### src/rtl/tron_trail_mem_ctrl.sv
// -----------------------------------------------------------------------------
// tron_trail_mem_ctrl
//
// Trail memory controller for a multi-player TRON arena. Move requests from
// the players are arbitrated round-robin. Each granted move does a
// read-check-write on the trail RAM:
//   - an occupied cell raises the player's sticky collision flag;
//   - a free cell is stamped with the player ID (index + 1).
// An optional sweep zeroes the whole arena between rounds.
//
// Optional feature macro: TRON_TRAIL_CLEAR_EN
//   defined   -> CLEAR state present; clear_start launches a full-arena sweep
//   undefined -> no CLEAR state; clear_start ignored; busy tied to 0
//
// Ports
//   clk, resetn      rising-edge clock, asynchronous active-low reset
//   req              per-player move request, held until ack
//   pos_x, pos_y     packed per-player coordinates (player i at [i*W +: W])
//   ack              one-cycle completion pulse per player
//   collision        sticky per-player collision flag
//   clear_start      one-cycle sweep request
//   busy             high while a sweep is running
//   mem_addr         {x, y} zero-extended to ADDR_W, or sweep address
//   mem_re / mem_we  one-cycle read / write strobes (never both)
//   mem_wdata        write data (player ID, or 0 during a sweep)
//   mem_rdata        read data, valid RD_LAT cycles after the mem_re cycle
// -----------------------------------------------------------------------------

// Per-player lane: owns the sticky collision flag and decodes the ack pulse.
module tron_trail_lane (
    input  logic clk,
    input  logic resetn,
    input  logic sel,        // this lane holds the current grant
    input  logic commit,     // controller is in its ack/commit cycle
    input  logic hit,        // the checked cell was occupied
    input  logic clr_all,    // sweep finished: drop all flags
    output logic ack,
    output logic collision
);
    logic coll_q, coll_d;

    always_comb begin
        coll_d = coll_q;
        if (clr_all) begin
            coll_d = 1'b0;
        end else if (sel && commit && hit) begin
            coll_d = 1'b1;
        end
    end

    always_ff @(posedge clk or negedge resetn) begin
        if (!resetn) begin
            coll_q <= 1'b0;
        end else begin
            coll_q <= coll_d;
        end
    end

    assign ack       = sel & commit;
    assign collision = coll_q;
endmodule

module tron_trail_mem_ctrl #(
    parameter int NUM_PLAYERS = 2,
    parameter int X_W         = 8,
    parameter int Y_W         = 7,
    parameter int ADDR_W      = 23,
    parameter int DATA_W      = 16,
    parameter int RD_LAT      = 2
) (
    input  logic                       clk,
    input  logic                       resetn,
    input  logic [NUM_PLAYERS-1:0]     req,
    input  logic [NUM_PLAYERS*X_W-1:0] pos_x,
    input  logic [NUM_PLAYERS*Y_W-1:0] pos_y,
    output logic [NUM_PLAYERS-1:0]     ack,
    output logic [NUM_PLAYERS-1:0]     collision,
    input  logic                       clear_start,
    output logic                       busy,
    output logic [ADDR_W-1:0]          mem_addr,
    output logic                       mem_re,
    output logic                       mem_we,
    output logic [DATA_W-1:0]          mem_wdata,
    input  logic [DATA_W-1:0]          mem_rdata
);
    localparam int PW = (NUM_PLAYERS > 1) ? $clog2(NUM_PLAYERS) : 1;
    localparam int CW = X_W + Y_W;
    localparam int WW = (RD_LAT > 1) ? $clog2(RD_LAT) : 1;

    typedef enum logic [2:0] {
        IDLE,
        READ,
        WAIT,
        CHECK,
        WRITE
`ifdef TRON_TRAIL_CLEAR_EN
        , CLEAR
`endif
    } state_t;

    state_t          state_q, state_d;
    logic [PW-1:0]   gnt_q, gnt_d;     // player being serviced
    logic [PW-1:0]   ptr_q, ptr_d;     // highest-priority index for next grant
    logic [CW-1:0]   addr_q, addr_d;   // latched {x, y} of the grant
    logic [WW-1:0]   wcnt_q, wcnt_d;   // cycles spent in WAIT
    logic            hit_q, hit_d;     // checked cell was occupied

    logic            commit;
    logic            clr_all;

    // ---------------------------------------------------------------------
    // Round-robin pick: rotate the doubled request vector so that ptr_q lands
    // on bit 0, then take the first set bit.
    // ---------------------------------------------------------------------
    logic [2*NUM_PLAYERS-1:0] req2;
    logic [2*NUM_PLAYERS-1:0] req_rot;
    logic                     found;
    int                       sel_i;
    logic [CW-1:0]            sel_addr;

    assign req2    = {req, req};
    assign req_rot = req2 >> ptr_q;

    always_comb begin
        found = 1'b0;
        sel_i = 0;
        for (int i = 0; i < NUM_PLAYERS; i++) begin
            if (!found && req_rot[i]) begin
                found = 1'b1;
                sel_i = int'(ptr_q) + i;
                if (sel_i >= NUM_PLAYERS) begin
                    sel_i = sel_i - NUM_PLAYERS;
                end
            end
        end
    end

    always_comb begin
        sel_addr = '0;
        for (int j = 0; j < NUM_PLAYERS; j++) begin
            if (sel_i == j) begin
                sel_addr = {pos_x[j*X_W +: X_W], pos_y[j*Y_W +: Y_W]};
            end
        end
    end

    // ---------------------------------------------------------------------
    // Sweep bookkeeping
    // ---------------------------------------------------------------------
    logic clr_go;
`ifdef TRON_TRAIL_CLEAR_EN
    logic [CW-1:0] clr_addr_q, clr_addr_d;
    logic          clr_pend_q, clr_pend_d;

    // A clear_start seen mid-transaction is parked until the next IDLE; one
    // seen while the sweep runs is dropped.
    always_comb begin
        clr_pend_d = clr_pend_q;
        if (state_q == IDLE || state_q == CLEAR) begin
            clr_pend_d = 1'b0;
        end else if (clear_start) begin
            clr_pend_d = 1'b1;
        end
    end

    assign clr_go = clear_start | clr_pend_q;
`else
    logic unused_clear_start;
    assign unused_clear_start = clear_start;
    assign clr_go             = 1'b0;
`endif

    // ---------------------------------------------------------------------
    // Next-state and outputs
    // ---------------------------------------------------------------------
    always_comb begin
        state_d   = state_q;
        gnt_d     = gnt_q;
        ptr_d     = ptr_q;
        addr_d    = addr_q;
        wcnt_d    = wcnt_q;
        hit_d     = hit_q;
        commit    = 1'b0;
        clr_all   = 1'b0;
        busy      = 1'b0;
        mem_re    = 1'b0;
        mem_we    = 1'b0;
        mem_addr  = '0;
        mem_wdata = '0;
`ifdef TRON_TRAIL_CLEAR_EN
        clr_addr_d = clr_addr_q;
`endif

        case (state_q)
            IDLE: begin
                if (clr_go) begin
`ifdef TRON_TRAIL_CLEAR_EN
                    state_d    = CLEAR;
                    clr_addr_d = '0;
`endif
                end else if (found) begin
                    gnt_d   = PW'(sel_i);
                    ptr_d   = (sel_i == NUM_PLAYERS - 1) ? '0 : PW'(sel_i + 1);
                    addr_d  = sel_addr;
                    state_d = READ;
                end
            end

            READ: begin
                mem_re   = 1'b1;
                mem_addr = ADDR_W'(addr_q);
                wcnt_d   = '0;
                state_d  = (RD_LAT > 1) ? WAIT : CHECK;
            end

            // Pads the read latency so CHECK lands on the rdata-valid cycle.
            WAIT: begin
                if (wcnt_q == WW'(RD_LAT - 2)) begin
                    state_d = CHECK;
                end else begin
                    wcnt_d = wcnt_q + 1'b1;
                end
            end

            CHECK: begin
                hit_d   = (mem_rdata != '0);
                state_d = WRITE;
            end

            // Commit cycle for both outcomes: the ack always lands here so
            // every move takes the same number of cycles; the write itself
            // is suppressed when the cell was occupied.
            WRITE: begin
                commit    = 1'b1;
                mem_we    = ~hit_q;
                mem_addr  = ADDR_W'(addr_q);
                mem_wdata = DATA_W'(gnt_q) + DATA_W'(1);
                state_d   = IDLE;
            end

`ifdef TRON_TRAIL_CLEAR_EN
            CLEAR: begin
                busy     = 1'b1;
                mem_we   = 1'b1;
                mem_addr = ADDR_W'(clr_addr_q);
                if (clr_addr_q == {CW{1'b1}}) begin
                    clr_all    = 1'b1;
                    clr_addr_d = '0;
                    state_d    = IDLE;
                end else begin
                    clr_addr_d = clr_addr_q + 1'b1;
                end
            end
`endif

            default: state_d = IDLE;
        endcase
    end

    always_ff @(posedge clk or negedge resetn) begin
        if (!resetn) begin
            state_q <= IDLE;
            gnt_q   <= '0;
            ptr_q   <= '0;
            addr_q  <= '0;
            wcnt_q  <= '0;
            hit_q   <= 1'b0;
        end else begin
            state_q <= state_d;
            gnt_q   <= gnt_d;
            ptr_q   <= ptr_d;
            addr_q  <= addr_d;
            wcnt_q  <= wcnt_d;
            hit_q   <= hit_d;
        end
    end

`ifdef TRON_TRAIL_CLEAR_EN
    always_ff @(posedge clk or negedge resetn) begin
        if (!resetn) begin
            clr_addr_q <= '0;
            clr_pend_q <= 1'b0;
        end else begin
            clr_addr_q <= clr_addr_d;
            clr_pend_q <= clr_pend_d;
        end
    end
`endif

    // ---------------------------------------------------------------------
    // Per-player lanes
    // ---------------------------------------------------------------------
    for (genvar i = 0; i < NUM_PLAYERS; i++) begin : g_lane
        tron_trail_lane u_lane (
            .clk       (clk),
            .resetn    (resetn),
            .sel       (gnt_q == PW'(i)),
            .commit    (commit),
            .hit       (hit_q),
            .clr_all   (clr_all),
            .ack       (ack[i]),
            .collision (collision[i])
        );
    end
endmodule

### config.mk
export PLATFORM = asap7
export DESIGN_NAME = tron_trail_mem_ctrl
export DESIGN_NICKNAME = d
export VERILOG_FILES = /design/src/rtl/tron_trail_mem_ctrl.sv
export SDC_FILE = /design/constraint.sdc
export NUM_CORES = 1
export LEC_CHECK = 0
export BUFFER_PORTS_ARGS = -buffer_cell BUFx2_ASAP7_75t_R
export CORE_MARGIN = 2
export CORE_UTILIZATION = 25
export CORNER = BC
export CTS_BUF_LIST = BUFx8_ASAP7_75t_R
export DETAILED_ROUTE_END_ITERATION = 8
export GPL_TIMING_DRIVEN = 0
export SYNTH_ARGS = -nofsm -noshare
export SYNTH_HDL_FRONTEND = slang
export SYNTH_SLANG_ARGS = --single-unit
### constraint.sdc
# times in ps, capacitances in fF
create_clock -name clk -period 320 [get_ports clk]
set_input_delay 64 -clock clk [delete_from_list [all_inputs] [get_ports clk]]
set_output_delay 64 -clock clk [all_outputs]
set_load 3 [all_outputs]
# == After elaboration in Yosys (flattened, before gate mapping) ==
# Cells that the tools add are included.
# word_totals
out_inout_bits,46
reg_bits,24
inputBits,51
wordCells,60
# classes
muxes,19
magnitude_cmp,2
addsub,6
bitwise_logic,4
n_reduce_logical,13
n_shift,1
eq_ne,7
# ops
operator,count
$mux 32,4
$mux 15,3
$eq 32x2->1 const B,1
$logic_not 32->1,1
$reduce_bool 16->1,1
$pmux 3 s4,1
$mux 1,7
$eq 3x2->1 const B,2
$mux 3,2
$logic_and 1x1->1,5
$add 1x1->2 const B,2
$ne 2x2->1 const B,2
$reduce_and 2->1,2
$shr 4x1->2,1
$eq 3x1->1 const B,1
$eq 3x3->1 const B,1
$logic_not 3->1,1
$sub 1x2->3 const B,1
$sub 2x2->3 const B,1
$add 1x1->1 const B,2
$and 1x1->1,2
$ge 1x2->1 const B,1
$ge 2x2->1 const B,1
$mux 2,1
5 further kinds,6

# == Depth between registers and ports, before layout ==
# Gate-level depths: netlist (run 1).
# logic_depth
ltp_word,8
ltp_mapped,6
mapped_depth_nobuf,3

# == Cells and area by module ==
# Synthesis (run 1) repeated with hierarchy kept, for this count alone.
# hier_totals
hier_cells,197
area_unflattened_um2,25.180
# by_module_without_submodules
module,seq_area_each_um2,cells_per_inst,area_per_inst_um2,n_inst
tron_trail_mem_ctrl,7.961,183,23.576,1
tron_trail_lane,0.379,7,0.802,2

# == Least setup slack after synthesis (run 1) ==
# No wires, ideal clock.
# synth_timing
path_kind,register to output
start,register state_q[2]
end,output port mem_addr[10]
t_arrival_ps,144.9
required_ps,256.0
n_path_buf,1
stages_incl_launch_ff,4
path_slack_ps,111.1
cell_sequence,DFFASRHQNx1 > XOR2x2 > BUFx2 > AND3x1
# synth_via
elab_chain_len,3
elab_cells_between_ends,4
cone_classes,eq/ne (2); mux (1); reduce/logical (1)
# synth_lines
element,line_no,rtl
from (decl),101,"state_t state_q, state_d;"
from (signal assigned),269,state_q <= state_d;
$eq 3x1->1 / $eq 3x3->1 (equally long branches),194,case (state_q)
$reduce_or 2->1 (no source line) *,-,
$mux 15 *,194,
to (decl),80,"output logic [ADDR_W-1:0] mem_addr,"
# Every way passes the cells marked *; elsewhere a longest branch is shown, timed or not.

# == Worst setup path after layout (run 1) ==
# layout_timing
start,register state_q[2]
end,output port mem_addr[11]
# The elaborated chain is that of the path after synthesis.

==> results.sh, run 1 <==
export IMPL_powerDensity_nw_per_um2=24350
export IMPL_grt_setup_unrepaired="false"
export IMPL_cts_tree="done"
export IMPL_cpMostUsedCell="BUFx2"
export IMPL_worst_pin_slew_ps=77.88
export IMPL_finalMaxSlewViolations=0
export IMPL_whs_ps=37.37
export IMPL_grt_max_degree=24
export IMPL_cts_hold_buf=0
export IMPL_synthFlopType="DFFASRHQNx1"
export IMPL_reg2reg_depth=6
export IMPL_clock_sinks=23
export IMPL_dp_slack_ps=89.76
export IMPL_period_share_pct=84.35
export IMPL_grt_pass1_vias=1997
export IMPL_reg2reg_from="state_q[0]"
export IMPL_cts_resized=0
export IMPL_grt_pass1_wl_mm=1.068
export IMPL_die_area_um2=199.7
export IMPL_max_freq_mhz=3705
export IMPL_gr_usage_m4_pct=1.642
export IMPL_async_reset_ff_share_pct=100.0
export IMPL_gp_congestion=0.5489
export IMPL_yosysUniqueCellTypes=26
export IMPL_crit_path_max_fanout=10
export IMPL_whs_path_depth=1
export IMPL_finalNetCount=364
export IMPL_grt_ovfl_total=0
export IMPL_hpwl_um=612.6
export IMPL_clk_latency_ps=35
export IMPL_top_usage_layer="M2"
export IMPL_clockBufferDepth=2
export IMPL_status="completed"
export IMPL_m3_usage_pct=8.084
export IMPL_numCtsBuffers=3
export IMPL_drtIter0Drc=38
export IMPL_fp_row_count=36
export IMPL_startpoint_type="flip-flop"
export IMPL_synthTopCellsByArea="DFFASRHQNx1 34%, OA31x2 14%, AND3x1 11%, BUFx2 9.1%, OA21x2 6.0%"
export IMPL_reg2reg_slack_ps=131
export IMPL_yosys_top_cells_count="32 x AND3x1, 32 x BUFx2, 25 x INVx1"
export IMPL_drc_errors=0
export IMPL_wl_per_cell_um=1.888
export IMPL_final_min_clock_period_ps=269.9
export IMPL_n_antenna_cell=0
export IMPL_critPathCapture="mem_addr[11]"
export IMPL_synth_area_um2=25.66
export IMPL_avgViaCountPerCell=5.435
export IMPL_ant_nets=0
export IMPL_slew_headroom_pct=75.66
export IMPL_drt_total_wl_um=725
export IMPL_clock_skew_ps=2.022
export IMPL_crit_buf_inv=2
export IMPL_ir_drop_uv=4689
export IMPL_p_leak_nw=18.32
export IMPL_cp_depth=4
export IMPL_yosysTopAreaCellShare_pct=33.98
export IMPL_clkTransAtPathRegs_ps=14
export IMPL_slowest_delay_ps=62
export IMPL_r2r_end="addr_q[6]"
export IMPL_die_x_um=14.13
export IMPL_cts_setup_buffers=0
export IMPL_path_class="flip-flop to primary output"
export IMPL_cp_required_ps=256
export IMPL_crit_path_start="state_q[2]"
export IMPL_num_vias=2087
export IMPL_cts_root_buf="BUFx8"
export IMPL_synth_top_area_cell="DFFASRHQNx1"
export IMPL_die_h_um=14.13
export IMPL_syn_avg_cell_area_um2=0.1330
export IMPL_slowest_stage="DFFASRHQNx1"
export IMPL_synth_warning_count=1
export IMPL_drt_pass1_iter_count=4
export IMPL_htreeDepth=1
export IMPL_core_um2=97.63
export IMPL_io_buffer_count=71
export IMPL_fin_tns_setup_ps=0
export IMPL_top_level_ports=97
export IMPL_end_kind="primary output"
export IMPL_grt_use_m2_pct=8.141
export IMPL_crit_chain="XOR2x2, BUFx2, AND3x1, BUFx2"
export IMPL_drive_above_1_share_pct=51.28
export IMPL_post_route_util_pct=36.31
export IMPL_cp_arrival_ps=206
export IMPL_synthCells=193
export IMPL_p_total_mw=0.8632
export IMPL_grt_usage_pct=4.301
export IMPL_hold_viol_final=0
export IMPL_cap_violations=0
export IMPL_fillCellCount=536
export IMPL_setup_viol=0
export IMPL_cp_top_family="flip-flops"
export IMPL_area_growth_pct=38.12
export IMPL_start_util_pct=26.28
export IMPL_hp_class="flip-flop to flip-flop"
export IMPL_synth_ff_latch_count=23
export IMPL_postLayoutSetupSlackWorst_ps=50.07
export IMPL_yosysSeqAreaShare_pct=33.98
[stage by stage]
step                      cell area, um2  cells
after floorplan                    27.59    237
after global placement             34.86    380
after CTS                          35.44    384
after global routing               35.44    384
final                              35.44    384
after detailed placement           34.86    380
[power by group]
group          internal, mW  switching [mW]  leakage, nW  total, mW
clock                0.0437          0.0366        0.489     0.0803
sequential            0.191          0.0265         2.78      0.218
combinational         0.291           0.274         15.0      0.565
[metal layers]
layer / wire length (um) / vias up
M5: 96 / 0
M2: 250 / 1042
M3: 314 / 142
M1: - / 822
M6: 0 / 0
M7: 0 / -
M4: 63 / 81
[cell usage in the layout, fill, tap and decap left out, types with 3 or more instances in the layout]
cell type    count
TIELOx1         23
BUFx2          103
TIEHIx1         23
AO21x1          17
AND3x1          32
INVx1           25
DFFASRHQNx1     23
OR4x1            3
AND4x2           3
BUFx6f           5
OA31x2          16
OA21x2          15
BUFx8            6
[logic make-up after synthesis]
family                 after synthesis  share of synthesized area, %
AND/OR/NAND/NOR                     46                         16.82
XOR/XNOR                             2                         1.250
buffers and inverters               68                         19.94
flip-flops                          23                         33.98
AO/OA/AOI/OAI                       52                         27.67
other                                2                        0.3409
[sequential cells by signal, indices dropped and copies added, names as in the netlist]
signal and flops:
addr_q 15, g_lane.u_lane.collision 2, state_q 3, ptr_q 1, gnt_q 1, hit_q 1
[final cells by class]
class                      count  area [um2]  share of cell area [%]
inverter                      25       1.094                   3.085
buffer                        43       4.024                   11.35
clock inverter                 1     0.05832                  0.1645
timing repair buffer          71       5.176                   14.60
sequential                    23       8.719                   24.60
tie                           46       2.012                   5.677
multi-input combinational    100       11.74                   33.11
tap                           72       2.100                   5.923
clock buffer                   3      0.5249                   1.481
[worst min path at each step]
stage                                            end  slack, ps                        from
after global routing      g_lane[1].u_lane.collision         39  g_lane[1].u_lane.collision
after global placement    g_lane[1].u_lane.collision         37  g_lane[1].u_lane.collision
after CTS                 g_lane[1].u_lane.collision         38  g_lane[1].u_lane.collision
final                     g_lane[1].u_lane.collision         37  g_lane[1].u_lane.collision
after floorplan           g_lane[1].u_lane.collision         36  g_lane[1].u_lane.collision
after detailed placement  g_lane[1].u_lane.collision         38  g_lane[1].u_lane.collision
Note: power is estimated with default switching activity, not from simulation.
==> inputs of run 2 (changes only) <==
- ABC_AREA: default -> 1
- clock period: 320 -> 275 ps (I/O delays scaled with it)
==> run 2 against run 1 <==
Against the previous run:
- cell count grew 9.4%
- routed wire length shrank 9.7%
- setup slack lost 37 ps
- clock skew shrank 0.52 ps
- cell area grew 2.9%
- utilization shrank 0.73 points
- die area grew 2.7%
- worst hold slack lost 6.7 ps
- synthesized cell count grew 18%
- via count shrank 6.0%
- combinational power shrank 11%
==> results.sh, run 2 <==
export IMPL_status="completed"
export IMPL_async_reset_ff_share_pct=100.0
export IMPL_avgViaCountPerCell=4.669
export IMPL_drt_pass1_iter_count=2
export IMPL_cts_tree="done"
export IMPL_startpoint_type="flip-flop"
export IMPL_cts_root_buf="BUFx8"
export IMPL_yosys_top_cells_count="42 x NOR2x1, 34 x INVx1, 31 x BUFx2"
export IMPL_grt_pass1_vias=1951
export IMPL_final_min_clock_period_ps=262.1
export IMPL_finalNetCount=398
export IMPL_core_um2=102.5
export IMPL_grt_max_degree=24
export IMPL_clk_latency_ps=34
export IMPL_num_vias=1961
export IMPL_crit_path_max_fanout=10
export IMPL_hpwl_um=590.2
export IMPL_area_growth_pct=36.97
export IMPL_postLayoutSetupSlackWorst_ps=12.87
export IMPL_drc_errors=0
export IMPL_cap_violations=0
export IMPL_syn_avg_cell_area_um2=0.1173
export IMPL_path_class="flip-flop to primary output"
export IMPL_ant_nets=0
export IMPL_ir_drop_uv=7822
export IMPL_dp_slack_ps=49.69
export IMPL_fillCellCount=566
export IMPL_layout_common_cells="102 x BUFx2, 42 x NOR2x1, 34 x INVx1"
export IMPL_synth_ff_latch_count=23
export IMPL_yosysTopAreaCellShare_pct=32.75
export IMPL_dpl_instance_area_um2=35.88
export IMPL_largest_reg_flops=15
export IMPL_synth_top_area_cell="DFFASRHQNx1"
export IMPL_final_area_um2=36.46
export IMPL_cts_setup_buffers=0
export IMPL_period_share_pct=95.32
export IMPL_cp_required_ps=220
export IMPL_drtIter0Drc=26
export IMPL_max_freq_mhz=3815
export IMPL_layout_commonest_cell="BUFx2"
export IMPL_yosysUniqueCellTypes=25
export IMPL_synthCells=227
export IMPL_p_leak_nw=18.67
export IMPL_clockBufferDepth=2
export IMPL_grt_usage_pct=3.841
export IMPL_end_kind="primary output"
export IMPL_clkTransAtPathRegs_ps=13
export IMPL_die_area_um2=205.0
export IMPL_clock_skew_ps=1.499
export IMPL_clock_sinks=23
export IMPL_yosysSeqAreaShare_pct=32.75
export IMPL_hold_viol_final=0
export IMPL_synthFlopType="DFFASRHQNx1"
export IMPL_io_buffer_count=71
export IMPL_synthTopCellsByArea="DFFASRHQNx1 33%, NOR2x1 14%, BUFx2 8.5%, OAI21x1 8.3%, NAND2x1 7.2%"
export IMPL_start_util_pct=25.97
export IMPL_setup_viol=0
export IMPL_hp_class="input pin to async pin"
export IMPL_whs_ps=30.66
export IMPL_fp_row_count=37
export IMPL_die_h_um=14.32
export IMPL_reg2reg_slack_ps=109
export IMPL_drt_total_wl_um=655
export IMPL_synth_most_common_cell="NOR2x1"
export IMPL_top_level_ports=97
export IMPL_fin_tns_setup_ps=0
export IMPL_cts_resized=0
export IMPL_numCtsBuffers=3
export IMPL_slew_headroom_pct=75.97
export IMPL_worst_pin_slew_ps=76.91
export IMPL_cts_hold_buf=0
export IMPL_gp_congestion=0.5345
export IMPL_grt_pass1_wl_um=995
export IMPL_n_antenna_cell=0
export IMPL_grt_ovfl_total=0
export IMPL_synth_area_um2=26.62
export IMPL_wl_per_cell_um=1.560
export IMPL_powerDensity_nw_per_um2=23530
export IMPL_synth_warning_count=1
export IMPL_grt_setup_unrepaired="false"
export IMPL_top_register="addr_q"
export IMPL_finalMaxSlewViolations=0
export IMPL_cp_arrival_ps=207
export IMPL_htreeDepth=1
export IMPL_drive_above_1_share_pct=39.60
export IMPL_die_x_um=14.32
[run 2: changes by cell type after synthesis, sizes merged, moves of 15 or more]
cell   delta
AND3     -31
NAND2    +23
OA21     -15
OAI21    +18
NOR2     +44
OA31     -16
[run 2: cell type report]
cell class                 instances  area [um2]  share of cell area [%]
buffer                            38       3.310                   9.076
timing repair buffer              71       5.176                   14.19
inverter                          35       1.545                   4.238
multi-input combinational        129       12.96                   35.55
sequential                        23       8.719                   23.91
clock buffer                       3      0.5249                   1.439
tie                               46       2.012                   5.518
clock inverter                     1     0.05832                  0.1599
tap                               74       2.158                   5.918
[run 2: worst max-delay path: stages, from the launching register on]
cell and delay [ps]:
DFFASRHQNx1 61, AND2x2 30, NAND2x2 12, AND2x4 22, BUFx12f 17, NOR2x1 7, BUFx2 18
[run 2: stage by stage]
step / cells / total power [mW] / utilization (%)
final: 420 / 0.8579 / 35.58
after global routing: 420 / 0.8951 / 35.58
after CTS: 420 / 0.8707 / 35.58
after detailed placement: 416 / 0.7783 / 35.01
after global placement: 416 / 0.7741 / 35.01
after floorplan: 271 / 0.6763 / -
[run 2: power breakdown]
part	internal [mW]	leakage (nW)	switching, mW
clock	0.0508	0.489	0.0414
sequential	0.211	2.67	0.0503
combinational	0.222	15.5	0.282
[run 2: final timing paths]
check,from,endpoint,cells past startpoint
min in group clk,pos_x[14],addr_q[13],3
worst max register to register,state_q[2],gnt_q,5
worst max-delay path,state_q[0],mem_addr[9],6
worst min register to register,ptr_q,ptr_q,1
worst min-delay path,resetn,ptr_q,1
max in group asynchronous,resetn,addr_q[0],1
[run 2: kinds of logic (layout without fill, tap and decap cells)]
kind of cell           after synthesis  count (layout)  synth area share [%]
AND/OR/NAND/NOR                     92              92                 32.91
buffers and inverters               73             148                 18.24
AO/OA/AOI/OAI                       37              37                 15.77
flip-flops                          23              23                 32.75
other                                2              46                0.3286
[run 2: layer usage]
layer	wire length (um)	part of all wire, %	vias up	global-route usage [%]
M7	0	0	-	0
M6	0	0	0	0
M5	108	16	0	3.931
M4	60	9.2	81	1.742
M3	288	44	124	7.338
M2	197	30	916	6.089
M1	-	-	840	-
